This design was run with a modified .lib file in place of the original IHP SG13G2 PDK's. Gate delays, capacitances and power were changed (see the excerpt below), so these are not the results of the original IHP SG13G2. The PDK's .lef, .gds and wire RC files are unchanged.

<file path="src/rtl/rom_reader_pkg.sv">
// rom_reader_pkg: phase encodings, chip codes and access-delay lookup for the ROM reader.
// Latency: n/a (types and constant functions only).
// Backpressure: n/a.
package rom_reader_pkg;

   // Phase code doubles as the registered operation output, so values are one-hot (IDLE = 0).
   typedef enum logic [3:0] {
      ST_IDLE      = 4'b0000,
      ST_LOAD_ADDR = 4'b0001,
      ST_WAIT      = 4'b0010,
      ST_READ      = 4'b0100,
      ST_OUTPUT    = 4'b1000
   } state_t;

   // Chip codes: 3601 is the fast part, anything else gets the slow access window.
   localparam int CHIP_3601  = 0;
   localparam int DELAY_3601 = 2;
   localparam int DELAY_SLOW = 4;

   // Cycles to wait between the last address bit and the first data bit.
   function automatic int access_delay(input int chip);
      return (chip == CHIP_3601) ? DELAY_3601 : DELAY_SLOW;
   endfunction

   // Largest of three phase lengths, used to size the shared phase counter.
   function automatic int max3(input int a, input int b, input int c);
      int m;
      m = (a > b) ? a : b;
      return (m > c) ? m : c;
   endfunction

endpackage

</file>
<file path="src/rtl/rom_reader_shifter.sv">
// rom_reader_shifter: generic parallel-load / serial shift register, MSB out, serial in at LSB.
// Latency: one cycle per load or shift; o_par_nxt shows the value the next edge will store.
// Backpressure: none; load has priority over shift, register holds when neither is asserted.
module rom_reader_shifter #(
   parameter int WIDTH = 8
) (
   input  logic             i_clk,
   input  logic             i_reset_n,
   input  logic             i_load,
   input  logic [WIDTH-1:0] i_par_dat,
   input  logic             i_shift,
   input  logic             i_ser_dat,
   output logic [WIDTH-1:0] o_par_nxt,
   output logic             o_ser_dat
);

   logic [WIDTH-1:0] r_sr;
   logic [WIDTH-1:0] w_shifted;
   logic [WIDTH-1:0] w_nxt;

   // A one-bit register has no upper slice to keep, so it simply takes the serial bit.
   generate
      if (WIDTH == 1) begin : g_w1
         assign w_shifted = i_ser_dat;
      end else begin : g_wn
         assign w_shifted = {r_sr[WIDTH-2:0], i_ser_dat};
      end
   endgenerate

   // Next-value select: parallel load wins over a shift.
   always_comb begin
      w_nxt = r_sr;
      if (i_load) begin
         w_nxt = i_par_dat;
      end else if (i_shift) begin
         w_nxt = w_shifted;
      end
   end

   // Shift register storage, cleared on reset.
   always_ff @(posedge i_clk or negedge i_reset_n) begin
      if (!i_reset_n) begin
         r_sr <= '0;
      end else begin
         r_sr <= w_nxt;
      end
   end

   assign o_par_nxt = w_nxt;
   assign o_ser_dat = r_sr[WIDTH-1];

endmodule

</file>
<file path="src/rtl/rom_reader.sv">
// rom_reader: steps a ROM address on button edges, shifts it out, waits, shifts data in, replays it.
// Latency: ADDRESS_WIDTH + access delay + 2*DATA_WIDTH cycles from LOAD_ADDR entry to IDLE (18 by default).
// Backpressure: none; request edges seen outside IDLE are dropped, never queued.
module rom_reader
   import rom_reader_pkg::*;
#(
   parameter int DATA_WIDTH    = 4,
   parameter int ADDRESS_WIDTH = 8,
   parameter int SELECTED_CHIP = CHIP_3601
) (
   input  logic       clk,
   input  logic       reset_n,
   input  logic       increment_address,
   input  logic       decrement_address,
   input  logic       data_line_in,
   output logic [3:0] operation,
   output logic       address_line,
   output logic       data_line
);

   localparam int WAIT_CYCLES = access_delay(SELECTED_CHIP);
   localparam int CNT_W       = $clog2(max3(ADDRESS_WIDTH, DATA_WIDTH, WAIT_CYCLES) + 1);

   localparam logic [CNT_W-1:0] LAST_ADDR = CNT_W'(ADDRESS_WIDTH - 1);
   localparam logic [CNT_W-1:0] LAST_WAIT = CNT_W'(WAIT_CYCLES - 1);
   localparam logic [CNT_W-1:0] LAST_DATA = CNT_W'(DATA_WIDTH - 1);

   state_t                   r_state;
   logic [CNT_W-1:0]         r_cnt;
   logic [ADDRESS_WIDTH-1:0] r_addr;
   logic                     r_inc_q;
   logic                     r_dec_q;

   logic                     w_inc_rise;
   logic                     w_dec_rise;
   logic                     w_step;
   logic [ADDRESS_WIDTH-1:0] w_addr_next;
   logic                     w_read_last;
   logic [DATA_WIDTH-1:0]    w_captured;
   logic [ADDRESS_WIDTH-1:0] w_unused_addr_nxt;
   logic                     w_unused_data_msb;
   logic [DATA_WIDTH-1:0]    w_unused_out_nxt;

   // A step needs exactly one fresh rising edge while idle; simultaneous edges cancel out.
   assign w_inc_rise  = increment_address & ~r_inc_q;
   assign w_dec_rise  = decrement_address & ~r_dec_q;
   assign w_step      = (r_state == ST_IDLE) & (w_inc_rise ^ w_dec_rise);
   assign w_addr_next = w_inc_rise ? (r_addr + ADDRESS_WIDTH'(1)) : (r_addr - ADDRESS_WIDTH'(1));
   assign w_read_last = (r_state == ST_READ) && (r_cnt == LAST_DATA);

   // Phase sequencer, address counter and request edge detectors.
   always_ff @(posedge clk or negedge reset_n) begin
      if (!reset_n) begin
         r_state <= ST_LOAD_ADDR;
         r_cnt   <= '0;
         r_addr  <= '0;
         r_inc_q <= 1'b0;
         r_dec_q <= 1'b0;
      end else begin
         r_inc_q <= increment_address;
         r_dec_q <= decrement_address;
         case (r_state)
            ST_IDLE: begin
               if (w_step) begin
                  r_addr  <= w_addr_next;
                  r_cnt   <= '0;
                  r_state <= ST_LOAD_ADDR;
               end
            end
            ST_LOAD_ADDR: begin
               if (r_cnt == LAST_ADDR) begin
                  r_cnt   <= '0;
                  r_state <= ST_WAIT;
               end else begin
                  r_cnt <= r_cnt + CNT_W'(1);
               end
            end
            ST_WAIT: begin
               if (r_cnt == LAST_WAIT) begin
                  r_cnt   <= '0;
                  r_state <= ST_READ;
               end else begin
                  r_cnt <= r_cnt + CNT_W'(1);
               end
            end
            ST_READ: begin
               if (r_cnt == LAST_DATA) begin
                  r_cnt   <= '0;
                  r_state <= ST_OUTPUT;
               end else begin
                  r_cnt <= r_cnt + CNT_W'(1);
               end
            end
            ST_OUTPUT: begin
               if (r_cnt == LAST_DATA) begin
                  r_cnt   <= '0;
                  r_state <= ST_IDLE;
               end else begin
                  r_cnt <= r_cnt + CNT_W'(1);
               end
            end
            default: begin
               r_cnt   <= '0;
               r_state <= ST_IDLE;
            end
         endcase
      end
   end

   assign operation = r_state;

   // Address out: loaded with the new address on the step edge so its MSB is on the line in the
   // first LOAD_ADDR cycle; zeros shift in behind, so the line idles low once all bits are out.
   // After reset the register is zero, which is exactly address 0 ready to send.
   rom_reader_shifter #(
      .WIDTH(ADDRESS_WIDTH)
   ) u_addr_out (
      .i_clk     (clk),
      .i_reset_n (reset_n),
      .i_load    (w_step),
      .i_par_dat (w_addr_next),
      .i_shift   (r_state == ST_LOAD_ADDR),
      .i_ser_dat (1'b0),
      .o_par_nxt (w_unused_addr_nxt),
      .o_ser_dat (address_line)
   );

   // Data in: the captured word, holding its value until the next READ phase.
   rom_reader_shifter #(
      .WIDTH(DATA_WIDTH)
   ) u_data_in (
      .i_clk     (clk),
      .i_reset_n (reset_n),
      .i_load    (1'b0),
      .i_par_dat ({DATA_WIDTH{1'b0}}),
      .i_shift   (r_state == ST_READ),
      .i_ser_dat (data_line_in),
      .o_par_nxt (w_captured),
      .o_ser_dat (w_unused_data_msb)
   );

   // Data out: takes the word including the bit captured on the final READ edge, then drains
   // MSB first with zero fill so the line is low outside OUTPUT.
   rom_reader_shifter #(
      .WIDTH(DATA_WIDTH)
   ) u_data_out (
      .i_clk     (clk),
      .i_reset_n (reset_n),
      .i_load    (w_read_last),
      .i_par_dat (w_captured),
      .i_shift   (r_state == ST_OUTPUT),
      .i_ser_dat (1'b0),
      .o_par_nxt (w_unused_out_nxt),
      .o_ser_dat (data_line)
   );

endmodule

</file>
<file path="config.mk">
export PLATFORM = ihp-sg13g2
export DESIGN_NAME = rom_reader
export DESIGN_NICKNAME = d
export VERILOG_FILES = /design/src/rtl/rom_reader_pkg.sv /design/src/rtl/rom_reader_shifter.sv /design/src/rtl/rom_reader.sv
export SDC_FILE = /design/constraint.sdc
export NUM_CORES = 1
export LEC_CHECK = 0
export ABC_AREA = 1
export ABC_CLOCK_PERIOD_IN_PS = 2550
export BUFFER_PORTS_ARGS = -buffer_cell sg13g2_buf_2
export CAP_MARGIN = 20
export CORE_ASPECT_RATIO = 0.8
export CORE_UTILIZATION = 59
export CTS_CLUSTER_DIAMETER = 120
export CTS_CLUSTER_SIZE = 7
export DETAILED_ROUTE_END_ITERATION = 8
export LIB_FILES = /design/modified/sg13g2_stdcell_typ_1p20V_25C.lib
export PLACE_DENSITY = 0.81
export SETUP_SLACK_MARGIN = 0.02
export SYNTH_ARGS = -nofsm -noshare
export SYNTH_HDL_FRONTEND = slang
export SYNTH_SLANG_ARGS = --single-unit
</file>
<file path="constraint.sdc">
create_clock -name clk -period 2.55 [get_ports clk]
set_clock_uncertainty 0.2 [all_clocks]
set_input_delay 0.255 -clock clk [delete_from_list [all_inputs] [get_ports clk]]
set_output_delay 0.255 -clock clk [all_outputs]
set_load 0.01 [all_outputs]
</file>
<file path="ihp-sg13g2_excerpts/config.mk">
# From ihp-sg13g2/config.mk (excerpt)
# A value set with ?= is a default, which the design's own settings replace.
export DONT_USE_CELLS += \
sg13g2_lgcp_1 \
sg13g2_sighold \
sg13g2_slgcp_1 \
sg13g2_dfrbp_2
export IO_PLACER_V ?= Metal2
export IO_PLACER_H ?= Metal3
export MIN_ROUTING_LAYER    ?= Metal2
export MAX_ROUTING_LAYER    ?= Metal5
</file>
<file path="ihp-sg13g2_excerpts/tech.lef">
# From ihp-sg13g2/lef/sg13g2_tech.lef (excerpt)
LAYER Metal2
  TYPE ROUTING ;
  DIRECTION VERTICAL ;
  PITCH 0.48 ;
  WIDTH 0.20 ;
END Metal2
LAYER Metal3
  TYPE ROUTING ;
  DIRECTION HORIZONTAL ;
  PITCH 0.42 ;
  WIDTH 0.20 ;
END Metal3
LAYER Metal4
  TYPE ROUTING ;
  DIRECTION VERTICAL ;
  PITCH 0.48 ;
  WIDTH 0.20 ;
END Metal4
LAYER Metal5
  TYPE ROUTING ;
  DIRECTION HORIZONTAL ;
  PITCH 0.42 ;
  WIDTH 0.20 ;
END Metal5
# From ihp-sg13g2/lef/sg13g2_stdcell.lef (excerpt)
SITE CoreSite
  CLASS CORE ;
  SIZE 0.48 BY 3.78 ;
END CoreSite
</file>
<file path="ihp-sg13g2_excerpts/setRC.tcl">
# From ihp-sg13g2/setRC.tcl (excerpt)
# Resistance in kohm and capacitance in pF, per um of wire. Final timing uses extracted values instead.
set_layer_rc -layer Metal2 -resistance 2.53519E-03 -capacitance 1.69121E-04
set_layer_rc -layer Metal3 -resistance 1.54329E-03 -capacitance 1.82832E-04
set_layer_rc -layer Metal4 -resistance 6.31424E-04 -capacitance 1.66454E-04
set_layer_rc -layer Metal5 -resistance 6.84051E-04 -capacitance 8.57431E-05
set_wire_rc -signal -resistance 2.07259E-03 -capacitance 1.73072E-04
set_wire_rc -clock -resistance 2.48603E-03 -capacitance 1.44812E-04
</file>
<file path="ihp-sg13g2_excerpts/modified/cells.lib">
/* modified .lib (not the original values) */
/* An excerpt, not the whole library; the values are the modified ones that the flow read. Cells:
   for some kinds of gate, the type with the most instances after synthesis (run 1). Some cells of
   the worst setup path after layout (run 1) are included. Some of that path's arcs have their delay
   table, with only the index points near the path's slews and loads. Further tables are examples,
   with their first few index points only. Everything else is left out. */
/* /design/modified/sg13g2_stdcell_typ_1p20V_25C.lib (modified) */
library (sg13g2_stdcell_typ_1p20V_25C) {
  delay_model : table_lookup;
  capacitive_load_unit (1,pf);
  leakage_power_unit : "1pW";
  time_unit : "1ns";
  voltage_unit : "1V";
  nom_voltage : 1.2;
  power_lut_template (POWER_7x7ds1) {
    variable_1 : input_transition_time;
    variable_2 : total_output_net_capacitance;
  }
  lu_table_template (TIMING_DELAY_7x7ds1) {
    variable_1 : input_net_transition;
    variable_2 : total_output_net_capacitance;
  }
  power_lut_template (passive_POWER_7x1ds1) {
    variable_1 : input_transition_time;
  }
  cell (sg13g2_a21oi_1) {
    area : 9.072;
    cell_leakage_power : 97.3055;
    pin (Y) {
      direction : "output";
      function : "!((A1*A2)+B1)";
      max_capacitance : 0.3;
      timing () {
        related_pin : "A1";
        timing_sense : negative_unate;
        timing_type : combinational;
        cell_rise (TIMING_DELAY_7x7ds1) {
          index_1 ("0.0186, 0.0966, 0.174, 0.3294");
          index_2 ("0.001, 0.0234");
          values ( \
            "0.0534776, 0.203721", \
            "0.0828185, 0.240725", \
            "0.0988797, 0.271835", \
            "0.118835, 0.3267" \
          );
        }
      }
    }
    pin (A1) {
      direction : "input";
      capacitance : 0.00301392;
      rise_capacitance : 0.00298592;
      fall_capacitance : 0.00304192;
    }
    pin (A2) {
      direction : "input";
      capacitance : 0.00304949;
      rise_capacitance : 0.00309582;
      fall_capacitance : 0.00300316;
    }
    pin (B1) {
      direction : "input";
      capacitance : 0.00287829;
      rise_capacitance : 0.0029488;
      fall_capacitance : 0.00280779;
    }
  }
  cell (sg13g2_buf_2) {
    area : 9.072;
    pin (X) {
      direction : "output";
      function : "A";
      max_capacitance : 0.6;
      timing () {
        related_pin : "A";
        timing_sense : positive_unate;
        timing_type : combinational;
        cell_rise (TIMING_DELAY_7x7ds1) {
          index_1 ("0.0186, 0.0966, 0.174");
          index_2 ("0.001, 0.0468");
          values ( \
            "0.0644785, 0.145132", \
            "0.107535, 0.189431", \
            "0.135393, 0.218993" \
          );
        }
      }
    }
    pin (A) {
      direction : "input";
      capacitance : 0.0031955;
      rise_capacitance : 0.00324886;
      fall_capacitance : 0.00314213;
    }
  }
  cell (sg13g2_buf_4) {
    area : 14.5152;
    cell_leakage_power : 290.124;
    pin (X) {
      direction : "output";
      function : "A";
      max_capacitance : 1.2;
    }
    pin (A) {
      direction : "input";
      capacitance : 0.00451662;
      rise_capacitance : 0.00470822;
      fall_capacitance : 0.00432503;
    }
  }
  cell (sg13g2_dfrbpq_1) {
    area : 48.9888;
    cell_leakage_power : 403.308;
    pin (Q) {
      direction : "output";
      function : "IQ";
      max_capacitance : 0.3;
      timing () {
        related_pin : "CLK";
        timing_sense : non_unate;
        timing_type : rising_edge;
        cell_rise (TIMING_DELAY_7x7ds1) {
          index_1 ("0.0186, 0.0966, 0.174");
          index_2 ("0.001, 0.0234");
          values ( \
            "0.190701, 0.270298", \
            "0.236537, 0.316836", \
            "0.267853, 0.348005" \
          );
        }
      }
    }
    pin (CLK) {
      direction : "input";
      capacitance : 0.00246502;
      rise_capacitance : 0.00264272;
      fall_capacitance : 0.00225769;
      internal_power () {
        rise_power (passive_POWER_7x1ds1) {
          index_1 ("0.0186, 0.0966, 0.174");
          values ( \
            "0.00706995, 0.00682272, 0.00683962" \
          );
        }
      }
    }
    pin (D) {
      direction : "input";
      capacitance : 0.00126346;
      rise_capacitance : 0.00125448;
      fall_capacitance : 0.00127245;
    }
    pin (RESET_B) {
      direction : "input";
      capacitance : 0.00452713;
      rise_capacitance : 0.00453597;
      fall_capacitance : 0.00451976;
    }
    ff (IQ,IQN) {
      clear : "RESET_B'";
      clocked_on : "CLK";
      next_state : "D";
    }
  }
  cell (sg13g2_inv_1) {
    area : 5.4432;
    cell_leakage_power : 53.5527;
    pin (Y) {
      direction : "output";
      function : "!(A)";
      max_capacitance : 0.3;
      timing () {
        related_pin : "A";
        timing_sense : negative_unate;
        timing_type : combinational;
        cell_rise (TIMING_DELAY_7x7ds1) {
          index_1 ("0.0966, 0.174");
          index_2 ("0.001, 0.0234");
          values ( \
            "0.0525801, 0.16814", \
            "0.0652863, 0.21256" \
          );
        }
      }
      internal_power () {
        related_pin : "A";
        rise_power (POWER_7x7ds1) {
          index_1 ("0.0186, 0.0966, 0.174");
          index_2 ("0.001, 0.0234, 0.039");
          values ( \
            "0.001488, 0.00191348, 0.00190763", \
            "0.00148756, 0.00167663, 0.00175176", \
            "0.00166737, 0.00162205, 0.00166743" \
          );
        }
      }
    }
    pin (A) {
      direction : "input";
      capacitance : 0.00278143;
      rise_capacitance : 0.00283162;
      fall_capacitance : 0.00273124;
    }
  }
  cell (sg13g2_mux2_2) {
    area : 19.9584;
    cell_leakage_power : 167.018;
    pin (X) {
      direction : "output";
      function : "(!S*A0)+(S*A1)";
      max_capacitance : 0.6;
      timing () {
        related_pin : "A0";
        timing_sense : positive_unate;
        timing_type : combinational;
        cell_rise (TIMING_DELAY_7x7ds1) {
          index_1 ("0.0186, 0.0966, 0.174");
          index_2 ("0.001, 0.0468, 0.078");
          values ( \
            "0.0774098, 0.144275, 0.182298", \
            "0.109813, 0.177063, 0.215022", \
            "0.133352, 0.202015, 0.239962" \
          );
        }
      }
    }
    pin (A0) {
      direction : "input";
      capacitance : 0.00241171;
      rise_capacitance : 0.00244605;
      fall_capacitance : 0.00237736;
    }
    pin (A1) {
      direction : "input";
      capacitance : 0.00250148;
      rise_capacitance : 0.00253595;
      fall_capacitance : 0.00246702;
    }
    pin (S) {
      direction : "input";
      capacitance : 0.0043867;
      rise_capacitance : 0.00442708;
      fall_capacitance : 0.0043463;
    }
  }
  cell (sg13g2_nand2_1) {
    area : 7.2576;
    cell_leakage_power : 61.7467;
    pin (Y) {
      direction : "output";
      function : "!(A*B)";
      max_capacitance : 0.3;
      timing () {
        related_pin : "A";
        timing_sense : negative_unate;
        timing_type : combinational;
        cell_rise (TIMING_DELAY_7x7ds1) {
          index_1 ("0.0186, 0.0966, 0.174");
          index_2 ("0.001, 0.0234");
          values ( \
            "0.0265801, 0.101627", \
            "0.0511356, 0.15153", \
            "0.0633898, 0.19107" \
          );
        }
      }
    }
    pin (A) {
      direction : "input";
      capacitance : 0.00334768;
      rise_capacitance : 0.00339606;
      fall_capacitance : 0.0032993;
    }
    pin (B) {
      direction : "input";
      capacitance : 0.00345462;
      rise_capacitance : 0.00359139;
      fall_capacitance : 0.00331783;
    }
  }
  cell (sg13g2_nand2_2) {
    area : 10.8864;
    pin (Y) {
      direction : "output";
      function : "!(A*B)";
      max_capacitance : 0.6;
      timing () {
        related_pin : "B";
        timing_sense : negative_unate;
        timing_type : combinational;
        cell_fall (TIMING_DELAY_7x7ds1) {
          index_1 ("0.0186, 0.0966, 0.174");
          index_2 ("0.001, 0.0468, 0.078");
          values ( \
            "0.0392416, 0.155826, 0.233622", \
            "0.0671059, 0.199079, 0.277712", \
            "0.0827498, 0.235993, 0.318189" \
          );
        }
      }
    }
    pin (A) {
      direction : "input";
      capacitance : 0.00648628;
      rise_capacitance : 0.0065937;
      fall_capacitance : 0.00637887;
    }
    pin (B) {
      direction : "input";
      capacitance : 0.00662723;
      rise_capacitance : 0.00690468;
      fall_capacitance : 0.00634978;
    }
  }
  cell (sg13g2_nand3_1) {
    area : 9.072;
    pin (Y) {
      direction : "output";
      function : "!(A*B*C)";
      max_capacitance : 0.3;
      timing () {
        related_pin : "B";
        timing_sense : negative_unate;
        timing_type : combinational;
        cell_fall (TIMING_DELAY_7x7ds1) {
          index_1 ("0.0186, 0.0966");
          index_2 ("0.001, 0.0234");
          values ( \
            "0.0623783, 0.220712", \
            "0.0927821, 0.260986" \
          );
        }
      }
    }
    pin (A) {
      direction : "input";
      capacitance : 0.00334053;
      rise_capacitance : 0.00338226;
      fall_capacitance : 0.00329881;
    }
    pin (B) {
      direction : "input";
      capacitance : 0.00349101;
      rise_capacitance : 0.0036133;
      fall_capacitance : 0.00336872;
    }
    pin (C) {
      direction : "input";
      capacitance : 0.00345584;
      rise_capacitance : 0.00359629;
      fall_capacitance : 0.00331538;
    }
  }
  cell (sg13g2_nor2_1) {
    area : 7.2576;
    cell_leakage_power : 38.974;
    pin (Y) {
      direction : "output";
      function : "!(A+B)";
      max_capacitance : 0.3;
      timing () {
        related_pin : "B";
        timing_sense : negative_unate;
        timing_type : combinational;
        cell_rise (TIMING_DELAY_7x7ds1) {
          index_1 ("0.0186, 0.0966");
          index_2 ("0.001, 0.0234");
          values ( \
            "0.0457224, 0.21657", \
            "0.0752306, 0.262113" \
          );
        }
      }
    }
    pin (A) {
      direction : "input";
      capacitance : 0.00395288;
      rise_capacitance : 0.00391583;
      fall_capacitance : 0.00398993;
    }
    pin (B) {
      direction : "input";
      capacitance : 0.00379478;
      rise_capacitance : 0.0038906;
      fall_capacitance : 0.00369894;
    }
  }
  cell (sg13g2_o21ai_1) {
    area : 9.072;
    cell_leakage_power : 79.7832;
    pin (Y) {
      direction : "output";
      function : "!((A1+A2)*B1)";
      max_capacitance : 0.3;
      timing () {
        related_pin : "A1";
        timing_sense : negative_unate;
        timing_type : combinational;
        cell_rise (TIMING_DELAY_7x7ds1) {
          index_1 ("0.0186, 0.0966");
          index_2 ("0.001, 0.0234, 0.039");
          values ( \
            "0.0728572, 0.243753, 0.360773", \
            "0.10393, 0.279075, 0.396402" \
          );
        }
      }
      internal_power () {
        related_pin : "B1";
        rise_power (POWER_7x7ds1) {
          index_1 ("0.0186, 0.0966");
          index_2 ("0.001, 0.0234");
          values ( \
            "0.0012946, 0.00168719", \
            "0.00117737, 0.00150676" \
          );
        }
      }
    }
    pin (A1) {
      direction : "input";
      capacitance : 0.00343898;
      rise_capacitance : 0.00353346;
      fall_capacitance : 0.0033445;
    }
    pin (A2) {
      direction : "input";
      capacitance : 0.00340741;
      rise_capacitance : 0.00359809;
      fall_capacitance : 0.00321673;
    }
    pin (B1) {
      direction : "input";
      capacitance : 0.00327382;
      rise_capacitance : 0.00336561;
      fall_capacitance : 0.00318203;
    }
  }
  cell (sg13g2_xnor2_1) {
    area : 14.5152;
    cell_leakage_power : 132.442;
    pin (Y) {
      direction : "output";
      function : "!(A^B)";
      max_capacitance : 0.3;
      timing () {
        related_pin : "A";
        timing_sense : non_unate;
        timing_type : combinational;
        cell_rise (TIMING_DELAY_7x7ds1) {
          index_1 ("0.0186, 0.0966, 0.174");
          index_2 ("0.001, 0.0234");
          values ( \
            "0.0614676, 0.210649", \
            "0.0925897, 0.246999", \
            "0.111923, 0.278395" \
          );
        }
      }
    }
    pin (A) {
      direction : "input";
      capacitance : 0.00725211;
      rise_capacitance : 0.00729492;
      fall_capacitance : 0.00720929;
    }
    pin (B) {
      direction : "input";
      capacitance : 0.00656392;
      rise_capacitance : 0.0065914;
      fall_capacitance : 0.00653644;
    }
  }
}
</file>
Results with the modified .lib:
Word-level counts from Yosys, hierarchy flattened
Index checks and enable logic that the tools add are counted.

cells by class
  add/sub/neg operators = 3
  eq/ne operators = 12
  muxes and demuxes = 17
  bitwise gates (word level) = 6
  reduce and logical (&&, ||, !) cells = 7

operator list
  kind                                                                count
  4-bit 2-to-1 mux                                                    12
  8-bit 2-to-1 mux                                                    3
  4-bit one-hot mux with 5 select lines                               1
  4-bit one-hot mux with 4 select lines                               1
  8-bit by 1-bit adder with 8-bit output, second input constant       1
  4-bit by 1-bit == test with 1-bit output, second input constant     2
  4-bit by 2-bit == test with 1-bit output, second input constant     2
  4-bit by 3-bit == test with 1-bit output, second input constant     2
  2-bit != test, second input constant                                4
  8-bit by 1-bit subtractor with 8-bit output, second input constant  1
  5-bit AND reduction                                                 1
  4-bit by 1-bit adder with 4-bit output, second input constant       1
  4-bit == test, second input constant                                1
  4-bit zero test                                                     1
  2-bit nonzero test                                                  2
  1-bit bitwise AND                                                   3
  2-bit by 1-bit != test with 1-bit output, second input constant     1
  1-bit inverter                                                      2
  2-bit AND reduction                                                 1
  2-bit OR reduction                                                  1
  1-bit logical AND                                                   1
  1-bit bitwise XOR                                                   1

word-level totals
  register bits = 34
  bits of input ports = 5
  output and inout bits = 6
  logic and storage cells = 53

Longest topological paths before layout
Gate-level depths: netlist (run 1).

  depth after elaboration = 6
  mapped depth = 13
  depth with buffers taken out = 12

Cells and area by module
A second synthesis (run 1) with hierarchy kept.

unflattened totals
  cell total of the unflattened synthesis = 229
  area total of the unflattened synthesis = 3,425.5 µm²

modules (own cells, without submodules)
  module                               times used  cells an instance  area an instance (µm²)  sequential area each (µm²)
  rom_reader                           1           143                2,032.1                 881.8
  rom_reader_shifter at u_addr_out     1           42                 711.2                   391.9
  rom_reader_shifter at u_data_in ...  2           22                 341.1                   196.0

Worst setup path before layout (run 1)
OpenSTA, ideal clock, no wires.

  path type = register to register
  start = register r_state[2] (netlist: operation[2])
  end = register u_data_out.r_sr[1]
  setup time = 0.151 ns
  data arrival time = 1.568 ns
  data required time = 2.199 ns
  slack = 0.631 ns
  cell stages (with the launch flop) = 12
  path buffers = 1
  period minus slack after synthesis = 1.919 ns
  cells stage by stage = dfrbpq_1 -> nor2_2 -> nand3_1 -> buf_4 -> a21oi_2 -> inv_1 -> nand4_1 -> nor2_2 -> nor2_2 -> inv_4 -> nor2_1 -> a21oi_1

between the ends
  longest elaborated chain between the ends = 3
  elaborated cells on any way between the ends = 6
  classes of those cells = 2 x eq/ne; 2 x mux; 2 x reduce/logical

ends and longest elaborated chain
  what                                                    line                                        text
  start: declaration                                      rom_reader.sv:28                            state_t r_state;
  start signal: assignment                                rom_reader.sv:54                            r_state <= ST_LOAD_ADDR;
  start signal: assignment                                rom_reader.sv:67                            r_state <= ST_LOAD_ADDR;
  start signal: assignment                                rom_reader.sv:73                            r_state <= ST_WAIT;
  4-bit by 3-bit == test with 1-bit output                rom_reader.sv:49, rom_reader.sv:136
  4-bit 2-to-1 mux or 1-bit logical AND (tied branches)   rom_reader_shifter.sv:35, rom_reader.sv:49
  4-bit 2-to-1 mux or 2-bit nonzero test (tied branches)  --
  end signal: assignment                                  rom_reader_shifter.sv:45                    r_sr <= w_nxt;
  end: declaration                                        rom_reader_shifter.sv:17                    logic [WIDTH-1:0] r_sr;

Parallel ways exist; a longest one is shown, timed or not.
A chain may end at the register's enable or synchronous reset.

Worst setup path after layout (run 1)
  start = input port increment_address
  end = register u_addr_out.r_sr[7]

between the ends
  longest elaborated chain between the ends = 4
  elaborated cells on any way between the ends = 6
  classes of those cells = 2 x mux; 3 x bitwise; 1 x reduce/logical

ends and longest elaborated chain
  what                                                    line                      text
  start: declaration                                      rom_reader.sv:13          input logic increment_address,
  1-bit bitwise AND (*)                                   rom_reader.sv:45          assign w_inc_rise = increment_address & ~r_inc_q;
  1-bit bitwise XOR                                       rom_reader.sv:47          assign w_step = (r_state == ST_IDLE) & (w_inc_rise ^ w_dec_rise);
  1-bit bitwise AND                                       rom_reader.sv:47
  8-bit 2-to-1 mux or 2-bit nonzero test (tied branches)  --
  end signal: assignment                                  rom_reader_shifter.sv:45
  end: declaration                                        rom_reader_shifter.sv:17

Every way passes the cells marked *; elsewhere a longest branch is shown, timed or not.

Use of the excerpt's cells after synthesis (run 1)
instances and area
  library cell                   count  area of all instances (µm²)
  dfrbpq_1                       33     1,616.6
  o21ai_1                        32     290.3
  inv_1                          32     174.2
  a21oi_1                        17     154.2
  nor2_1                         17     123.4
  nand2_1                        16     116.1
  xnor2_1                        7      101.6
  nand3_1                        7      63.5
  nand2_2                        5      54.4
  buf_4                          2      29.0
  mux2_2                         1      20.0
  types not in the excerpt (16)  34     371.8
  total                          203    3,115.1

Cell delays on the worst setup path of the routed design (run 1)
Loads are pin plus wire capacitance. Wire resistance can move a delay away from a plain table lookup.

start of the path
  path type = input to register
  arrival at the input port = 0.2550 ns

arc by arc
  library cell   arc      edge in and out  wire delay to the input (ns)  input slew (ns)  load capacitance (pF)  arc delay (ns)
  dlygate4sd3_1  A -> X   rise -> rise     0.0000                        0.0000           0.0043                 0.3991
  buf_2          A -> X   rise -> rise     0.0000                        0.0451           0.0189                 0.1107
  nand2_2        B -> Y   rise -> fall     0.0002                        0.0565           0.0267                 0.1222
  buf_1          A -> X   fall -> fall     0.0004                        0.1088           0.0419                 0.2145
  inv_1          A -> Y   fall -> rise     0.0006                        0.1549           0.0144                 0.1454
  nor2_1         B -> Y   rise -> fall     0.0001                        0.1200           0.0091                 0.0991
  nor2_1         B -> Y   fall -> rise     0.0000                        0.0679           0.0124                 0.1566
  nand4_1        B -> Y   rise -> fall     0.0001                        0.1611           0.0044                 0.1656
  nand2_1        A -> Y   fall -> rise     0.0000                        0.1159           0.0174                 0.1325
  nand3_1        A -> Y   rise -> fall     0.0002                        0.1123           0.0082                 0.1416
  nand3_1        A -> Y   fall -> rise     0.0001                        0.1203           0.0050                 0.0806
  nand3_1        B -> Y   rise -> fall     0.0000                        0.0622           0.0092                 0.1395
  a21oi_1        A1 -> Y  fall -> rise     0.0001                        0.1277           0.0033                 0.1062

at the end point
  data arrival time = 2.2704 ns
  data required time = 2.4666 ns
  slack = 0.1961 ns

Results with the modified .lib:
==> results of run 1 <==
critical path, delay by kind of cell:
| kind | cells | cell delay, ns |
|---|---|---|
| buffers and inverters | 4 | 0.87 |
| AO/OA/AOI/OAI | 1 | 0.11 |
| AND/OR/NAND/NOR | 8 | 1.04 |
area by class of cell:
class / count / area share, %
Sequential cell: 33 / 46.7
Multi-Input combinational cell: 129 / 35.4
Inverter: 37 / 6.72
Timing Repair Buffer: 22 / 5.93
Clock buffer: 16 / 5.25
power groups by stage:
stage               clock network (mW)  registers [mW]  logic [mW]
floorplan                            0           0.732       0.468
global placement                     0           0.746       0.582
detailed placement                   0           0.752       0.613
CTS                              0.285           0.747       0.624
global route                     0.302           0.763       0.711
finish                           0.280           0.747       0.629
flip-flops by register name (all words and copies together), names as in the netlist:
register,cells
u_addr_out.r_sr,8
u_data_out.r_sr,4
r_dec_q,1
u_data_in.r_sr,3
r_cnt,4
operation,4
r_addr,8
r_inc_q,1
cell families after synthesis:
| logic type | count (synthesis) | synth area share, % |
|---|---|---|
| compound gates | 58 | 17.8 |
| xor+xnor | 8 | 3.73 |
| buf+inv | 41 | 8.85 |
| flops | 33 | 51.9 |
| mux | 1 | 0.641 |
| simple gates | 62 | 17.1 |
placed cells by master (no fill, tap or decap), types with 2 or more instances in the layout:
cell	count
nand3_1	7
a22oi_1	5
inv_4	3
o21ai_1	32
dfrbpq_1	33
a21o_1	2
dlygate4sd3_1	3
xnor2_1	7
nand2_2	5
nor2b_1	3
buf_4	9
nor2_2	3
a21oi_1	17
nand2_1	16
nand2b_1	5
inv_1	32
buf_1	16
buf_2	10
nand4_1	3
nor2_1	17
worst paths after layout:
| path | from | to | cells past startpoint |
|---|---|---|---|
| min reg2reg | u_data_in.r_sr[2] | u_data_in.r_sr[2] | 1 |
| max in group asynchronous | reset_n | r_cnt[2] | 3 |
| min in group clk | u_data_in.r_sr[2] | u_data_in.r_sr[2] | 1 |
| min | reset_n | u_addr_out.r_sr[7] | 1 |
| max reg2reg | operation[1] | u_data_out.r_sr[2] | 11 |
| max | increment_address | u_addr_out.r_sr[7] | 13 |
per-layer routing:
layer	share of wire, %	wire, um
Metal4	3.7	186
Metal5	0	0
Metal2	52	2580
Metal3	45	2240
what timing repair did:
item | in CTS | in global routing
setup buffers | 0 | 0
resized for setup | 0 | 0
hold buffers | 3 | 0
endpoints found under the setup margin | 0 | 0
endpoints found under the hold margin | 3 | 0
==> results.json, run 1 <==
{
  "status": "finished clean",
  "fin_ws_ns": 0.196,
  "yosysTopAreaCell": "dfrbpq_1",
  "via_per_inst": 6.20,
  "antenna_found_initial": 0,
  "p_sw_share_pct": 38.5,
  "fin_crit_ns": 2.35,
  "dp.cells": 218,
  "path_cells": "dlygate4sd3_1 -> buf_2 -> nand2_2 -> buf_1 -> inv_1 -> nor2_1 -> nor2_1 -> nand4_1 -> nand2_1 -> nand3_1 -> nand3_1 -> nand3_1 -> a21oi_1",
  "vias": 1470,
  "required_ns": 2.47,
  "synth_top_area_share_pct": 51.9,
  "maxCapViolCount": 0,
  "critPathLaunchType": "input port",
  "multi_input_area_sq_mm": 0.00122,
  "drv_fanout": 0,
  "p_int_mw": 1.02,
  "crit_type": "in2reg",
  "gp_congestion": 0.454,
  "tns_ns": 0,
  "cts_sinks": 33,
  "avgSynthCellArea_sq_um": 15.3,
  "clkTransAtPathRegs_ns": 0.05,
  "end_kind": "flip-flop",
  "use_metal3_pct": 10.2,
  "hold_path_class": "in2async",
  "drtIter0Drc": 73,
  "grt_pass1_wl_mm": 8.25,
  "routedWlPerCell_um": 21.1,
  "worst-slew-pin-transition_ns": 0.441,
  "instances_no_fill": 237,
  "fmax_mhz": 425,
  "die_area_sq_mm": 0.0116,
  "syn_inst": 203,
  "seqPwrFrac_pct": 45.1,
  "cts_buffer_depth": 2,
  "grt_use_metal4_pct": 0.218,
  "p_comb_share_pct": 38.0,
  "dpl_worst_slack_ns": 0.382,
  "grt_overflow": 0,
  "ios": 11,
  "setup_viol": 0,
  "synthDistinctLibCells": 27,
  "place_area_sq_mm": 0.00323,
  "rows": 16,
  "ys_top_cells_by_count": "33 x dfrbpq_1, 32 x inv_1, 32 x o21ai_1",
  "critical_path.max_stage_delay_ns": 0.40,
  "yosysMostFrequentCell": "dfrbpq_1",
  "slew_headroom_pct": 82.4,
  "cts_made_buffers": 9,
  "track_usage_pct": 6.47,
  "core-area_sq_mm": 0.00488,
  "drive_gt1_share_pct": 15.2,
  "p_clk_share_pct": 16.9,
  "rsz0062_at_grt": "no",
  "seqCellArea_sq_mm": 0.00162,
  "p_sw_mw": 0.638,
  "initial_core_util_pct": 63.9,
  "cts-root-buf": "buf_4",
  "synth_area_leaders": "dfrbpq_1 52%, o21ai_1 9.3%, inv_1 5.6%",
  "dp_hpwl_mm": 3.82,
  "ir_drop_v": 0.00274,
  "fill_cells": 231,
  "h-tree-depth": 3,
  "ant_nets": 0,
  "firstDrtPassIters": 4,
  "p_total_mw": 1.66,
  "synthFlopType": "dfrbpq_1",
  "fin_crit_sh_pct": 92.3,
  "hold_viol": 0,
  "wirelength_mm": 5.01,
  "n_tap_cell": 0,
  "reg2reg_setup_slack_ns": 0.32,
  "finalInstanceArea_sq_mm": 0.00346,
  "seq_area_frac_synth_pct": 51.9,
  "dieWidth_um": 116,
  "yosys_warnings": 1,
  "crit_fanout": 7,
  "grt_start_max_net_pins": 9,
  "port_buffers": 10,
  "powerDensity_mw_per_mm2": 479,
  "utilization_pct": 70.9,
  "cts_tree": "done",
  "grt_pass1_vias": 1518,
  "crit_top_cell": "nand3_1",
  "busiest_layer": "Metal2",
  "clock_latency_ns": 0.27,
  "p_leak_nw": 94.7,
  "cp.arrival_ns": 2.27,
  "synth-seq-cells": 33,
  "whs_ns": 0.0588,
  "drc": 0,
  "die_h_um": 100,
  "cpMaxStageDelayCell": "dlygate4sd3_1",
  "syn_nets": 208,
  "grt.metal2_usage_pct": 16.5,
  "syn2layout_area_growth_pct": 11.0,
  "final_nets": 237,
  "slew_viol_final": 0,
  "synthesis.area_sq_mm": 0.00312,
  "n_antenna_cell": 0
}
Power figures use the tool's default switching activity.
==> run 2: changes to the inputs <==
Settings changed: ABC_CLOCK_PERIOD_IN_PS 2550 to not set, CORE_UTILIZATION 59 to 60, SYNTH_HIERARCHICAL set to 1.
Results with the modified .lib:
==> run 2 against run 1 <==
Cell count is 17% higher. Sequential share of layout area is 3.5 points lower. Sequential power hardly changed.
==> results.json, run 2 <==
{
  "critical_path_buf_inv_count": 3,
  "fmax_mhz": 432,
  "dr_wl_metal4_um": 84,
  "worst-slew-pin-transition_ns": 0.361,
  "grt_start_max_net_pins": 9,
  "end_kind": "flip-flop",
  "status": "finished clean",
  "yosysTopAreaCell": "dfrbpq_1",
  "seqPwrFrac_pct": 41.4,
  "crit_type": "in2reg",
  "drtIter0Drc": 52,
  "p_sw_share_pct": 39.8,
  "tns_ns": 0,
  "final_nets": 279,
  "firstDrtPassIters": 4,
  "critical_path.max_stage_delay_ns": 0.42,
  "p_sw_mw": 0.716,
  "dieWidth_um": 119,
  "required_ns": 2.47,
  "cp_top_family": "simple AND/OR/NAND/NOR gates",
  "cts_made_buffers": 9,
  "clkTransAtPathRegs_ns": 0.05,
  "setup_viol": 0,
  "synth_top_area_share_pct": 48.6,
  "wirelength_mm": 4.94,
  "p_comb_share_pct": 43.4,
  "final_cell_mix": "37 x a21oi_1, 34 x dfrbpq_1, 31 x nand2_1, 25 x nor2_1, 21 x inv_1",
  "p_leak_nw": 103,
  "slew_headroom_pct": 85.6,
  "vias": 1509,
  "yosys_warnings": 6,
  "cts_sinks": 34,
  "cp.arrival_ns": 2.24,
  "drc": 0,
  "synth_area_leaders": "dfrbpq_1 49%, a21oi_1 9.8%, nand2_1 6.6%",
  "drive_gt1_share_pct": 18.7,
  "die_h_um": 103,
  "layout_commonest_cell": "a21oi_1",
  "track_usage_pct": 6.32,
  "yosysMostFrequentCell": "a21oi_1",
  "routedWlPerCell_um": 17.8,
  "fin_ws_ns": 0.234,
  "cts-root-buf": "buf_4",
  "reg_top3": "r_addr (8), u_addr_out/r_sr (8)",
  "h-tree-depth": 3,
  "crit_top_cell": "nand2_1",
  "grt_overflow": 0,
  "die_area_sq_mm": 0.0123,
  "grt_pass1_vias": 1517,
  "hold_viol": 0,
  "cts_buffer_depth": 2,
  "synth-seq-cells": 34,
  "utilization_pct": 71.4,
  "path_cells": "dlygate4sd3_1 -> buf_2 -> nand2_2 -> buf_1 -> xnor2_1 -> nand4_1 -> nand2_1 -> nand3_1 -> nand2_1 -> nand2_1 -> and2_1 -> nor2_1 -> a21oi_1",
  "seq_area_frac_synth_pct": 48.6,
  "avgSynthCellArea_sq_um": 15.0,
  "initial_core_util_pct": 63.5,
  "core-area_sq_mm": 0.00540,
  "ys_top_cells_by_count": "37 x a21oi_1, 34 x dfrbpq_1, 31 x nand2_1",
  "grt_pass1_wl_mm": 8.60,
  "clock_latency_ns": 0.27,
  "wl_metal3_mm": 2.15,
  "syn2layout_area_growth_pct": 12.4,
  "ios": 11,
  "critPathLaunchType": "input port",
  "rsz0062_at_grt": "no",
  "cts_tree": "done",
  "hold_path_class": "in2async",
  "synthFlopType": "dfrbpq_1",
  "powerDensity_mw_per_mm2": 467,
  "ir_drop_v": 0.00863,
  "gp_congestion": 0.446,
  "slew_viol_final": 0,
  "drv_fanout": 0,
  "port_buffers": 10,
  "p_clk_share_pct": 15.2,
  "n_antenna_cell": 0,
  "dp_hpwl_mm": 3.74,
  "synthDistinctLibCells": 27,
  "via_per_inst": 5.43,
  "p_int_mw": 1.08,
  "fin_crit_ns": 2.32,
  "antenna_found_initial": 0,
  "wl_metal2_mm": 2.70,
  "rows": 17,
  "n_tap_cell": 0,
  "fin_crit_sh_pct": 90.8,
  "crit_fanout": 7,
  "maxCapViolCount": 0,
  "dpl_worst_slack_ns": 0.284,
  "syn_inst": 229,
  "synthesis.area_sq_mm": 0.00343,
  "whs_ns": 0.0631,
  "cpMaxStageDelayCell": "dlygate4sd3_1",
  "ant_nets": 0
}
-- run 2: final timing paths --
path | slack [ns] | startpoint | depth (start not counted) | endpoint
worst max-delay path | 0.23 | increment_address | 13 | u_addr_out/r_sr[7]
worst min-delay path | 0.06 | reset_n | 1 | u_data_in/r_sr[0]
worst max register to register | 0.28 | operation[0] | 11 | u_addr_out/r_sr[2]
worst min register to register | 0.17 | u_data_out/r_sr[3] | 2 | u_data_out/r_sr[3]
max in group asynchronous | 1.52 | reset_n | 3 | r_inc_q
min in group clk | 0.11 | data_line_in | 3 | u_data_in/r_sr[0]
-- run 2: power by group through the flow --
stage	clock network [mW]	registers, mW	logic (mW)
final	0.274	0.744	0.781
after global routing	0.305	0.763	0.901
after CTS	0.280	0.746	0.764
after detailed placement	0	0.750	0.757
after global placement	0	0.748	0.738
after floorplan	0	0.736	0.609
-- run 2: area by class of cell --
| type | instances | area [sq um] |
|---|---|---|
| fill | 247 | 1550 |
| inverter | 33 | 227 |
| timing repair buffer | 26 | 227 |
| tie | 11 | 79.8 |
| multi-input combinational | 159 | 1480 |
| sequential | 34 | 1670 |
| clock buffer | 15 | 174 |
-- run 2: kinds of logic (layout without fill, tap and decap cells) --
family	after synthesis	count (layout)	synth area share, %
compound gates	53	53	14.5
xor+xnor	12	12	5.08
buf+inv	35	74	8.00
flops	34	34	48.6
other cells	1	11	0.212
simple gates	94	94	23.6
-- run 2: layer usage --
layer	global-route usage (%)	vias up	part of all wire, %
Metal2	16.0	651	55
Metal1	-	842	-
Metal4	0	0	1.7
Metal5	0	-	0
Metal3	9.91	16	44
-- run 2: repair_timing --
action / 4_1_cts / 5_1_grt
setup buffers: 0 / 4
hold buffers: 2 / 0
gates resized for setup: 0 / 0
setup endpoints to repair: 0 / 10
endpoints found under the hold margin: 2 / 0
-- run 2: metrics by stage --
| step | cells | area, sq um | total power [mW] |
|---|---|---|---|
| CTS | 274 | 3820 | 1.79 |
| floorplan | 239 | 3500 | 1.35 |
| detailed placement | 257 | 3610 | 1.51 |
| global route | 278 | 3850 | 1.97 |
| finish | 278 | 3850 | 1.80 |
| global placement | 257 | 3610 | 1.49 |
==> run 3: changes to the inputs <==
--- a/config.mk
+++ b/config.mk
@@ -8,5 +8,4 @@
 export ABC_AREA = 1
 export BUFFER_PORTS_ARGS = -buffer_cell sg13g2_buf_2
-export CAP_MARGIN = 20
 export CORE_ASPECT_RATIO = 0.8
 export CORE_UTILIZATION = 60
==> constraint.sdc (replaced) <==
create_clock -name clk -period 2.55 [get_ports clk]
set_clock_uncertainty 0.2 [all_clocks]
set_input_delay 0 -clock clk [delete_from_list [all_inputs] [get_ports clk]]
set_output_delay 0 -clock clk [all_outputs]
set_load 0.05 [all_outputs]
Results with the modified .lib:
==> run 3 against run 2 <==
Sequential cell count unchanged. Via count up 1.5%. First-iteration DRC count down 7.7%. Combinational power up 6.7%. Maximum frequency up 4.4%. Sequential power about the same. Critical path type is now reg2reg. Critical endpoint is now r_addr[2]. Largest power group unchanged. Highest routed layer unchanged.
==> results.json, run 3 (synthesis gave the netlist of run 2 again) <==
{
  "status": "finished clean",
  "cts_sinks": 34,
  "drv_fanout": 0,
  "n_antenna_cell": 0,
  "slew_headroom_pct": 87.5,
  "core-area_sq_mm": 0.00540,
  "ios": 11,
  "utilization_pct": 71.9,
  "p_total_mw": 1.85,
  "rsz0062_at_grt": "no",
  "r2r_start": "r_cnt[0]",
  "antenna_found_initial": 0,
  "final_cell_mix": "37 x a21oi_1, 34 x dfrbpq_1, 31 x nand2_1, 25 x nor2_1, 21 x inv_1",
  "grt_pass1_wl_mm": 8.87,
  "p_leak_nw": 101,
  "cts_tree": "done",
  "critPathLaunchType": "flip-flop",
  "dp_hpwl_mm": 3.93,
  "drtIter0Drc": 48,
  "required_ns": 2.45,
  "grt_pass1_vias": 1569,
  "wirelength_mm": 5.07,
  "cts-root-buf": "buf_4",
  "ir_drop_v": 0.00248,
  "fill_cells": 254,
  "hp-start": "decrement_address",
  "gp_congestion": 0.449,
  "syn2layout_area_growth_pct": 13.3,
  "fin_crit_ns": 2.22,
  "via_per_inst": 5.47,
  "end_kind": "flip-flop",
  "drive_gt1_share_pct": 18.2,
  "final_nets": 281,
  "crit_fanout": 8,
  "grt_start_max_net_pins": 9,
  "firstDrtPassIters": 4,
  "p_clk_share_pct": 14.6,
  "setup_viol": 0,
  "cts_resized": 0,
  "p_comb_share_pct": 45.1,
  "initial_core_util_pct": 63.5,
  "p_sw_share_pct": 41.5,
  "crit_type": "reg2reg",
  "fmax_mhz": 451,
  "reg_top3": "r_addr (8), u_addr_out/r_sr (8)",
  "tns_ns": 0,
  "slew_viol_final": 0,
  "h-tree-depth": 3,
  "maxCapViolCount": 0,
  "grt_overflow": 0,
  "clkTransAtPathRegs_ns": 0.05,
  "n_tap_cell": 0,
  "worst-slew-pin-transition_ns": 0.315,
  "routedWlPerCell_um": 18.1,
  "cts_made_buffers": 9,
  "p_int_mw": 1.08,
  "layout_commonest_cell": "a21oi_1",
  "die_h_um": 103,
  "hold_viol": 0,
  "rows": 17,
  "port_buffers": 10,
  "cts_buffer_depth": 2,
  "dieWidth_um": 119,
  "drc": 0,
  "cp.arrival_ns": 2.12,
  "p_sw_mw": 0.768,
  "die_area_sq_mm": 0.0123,
  "hold_path_class": "in2reg",
  "vias": 1531,
  "startpoint": "r_cnt[0]",
  "seqPwrFrac_pct": 40.3,
  "clock_latency_ns": 0.27,
  "fin_crit_sh_pct": 87.0,
  "ant_nets": 0,
  "powerDensity_mw_per_mm2": 476,
  "track_usage_pct": 6.41
}
[run 3: cell types whose count changed in the layout (fill, tap and decap cells not counted)]
cell	previous run	this run
buf_1	19	20
buf_2	11	10
dlygate4sd3_1	2	4
[run 3: worst paths after layout]
kind | end | depth (start not counted) | slack, ns
hold / removal | r_dec_q | 2 | 0.09
setup reg to reg | r_addr[2] | 9 | 0.33
hold reg to reg | u_addr_out/r_sr[7] | 2 | 0.18
max in group asynchronous | u_data_out/r_sr[2] | 4 | 1.46
setup / recovery | r_addr[2] | 9 | 0.33
min in group asynchronous | operation[1] | 2 | 0.23
[run 3: repair_timing]
action / CTS / global route
setup buffers: 0 / 3
hold buffers: 4 / 0
hold endpoints to repair: 11 / 0
setup endpoints to repair: 0 / 1
[run 3: layer usage]
metal   track usage [%]  share of wire [%]  vias to the layer above  wire, um
Metal4                0                2.2                        0       113
Metal2             16.0                 54                      653      2740
Metal5                0                  0                        -         0
Metal1                -                  -                      850         -
Metal3             10.3                 44                       28      2220
[run 3: worst max-delay path, stage by stage (launching register included)]
cell,delay (ns)
dfrbpq_1,0.24
inv_4,0.06
nor3_1,0.27
a21oi_1,0.17
inv_1,0.13
nand3_1,0.29
nor2_2,0.27
buf_1,0.28
nand2_1,0.11
o21ai_1,0.05
[run 3: per-stage QoR]
step	instance area (sq um)	std cells	worst slack [ns]	hold WS, ns
2_1_floorplan	3500	239	0.146	-0.161
3_3_place_gp	3620	258	0.357	-0.0804
3_5_place_dp	3620	258	0.278	-0.0804
4_1_cts	3860	277	0.267	0.0614
5_1_grt	3880	280	0.0780	0.0758
6_report	3880	280	0.330	0.0863
[run 3: cell type report]
| class | instances | area (sq um) | share of cell area (%) |
|---|---|---|---|
| multi-input cells | 159 | 1480 | 38.1 |
| repair buffers | 28 | 258 | 6.64 |
| flip-flops and latches | 34 | 1670 | 42.9 |
| clock buffers | 15 | 174 | 4.49 |
| tie cells | 11 | 79.8 | 2.06 |
| inverters | 33 | 227 | 5.84 |
[run 3: power groups by stage]
stage | clock network (mW) | logic, mW | registers [mW]
floorplan | 0 | 0.621 | 0.771
global placement | 0 | 0.792 | 0.748
detailed placement | 0 | 0.810 | 0.752
CTS | 0.280 | 0.820 | 0.746
global route | 0.300 | 0.942 | 0.764
finish | 0.270 | 0.833 | 0.746
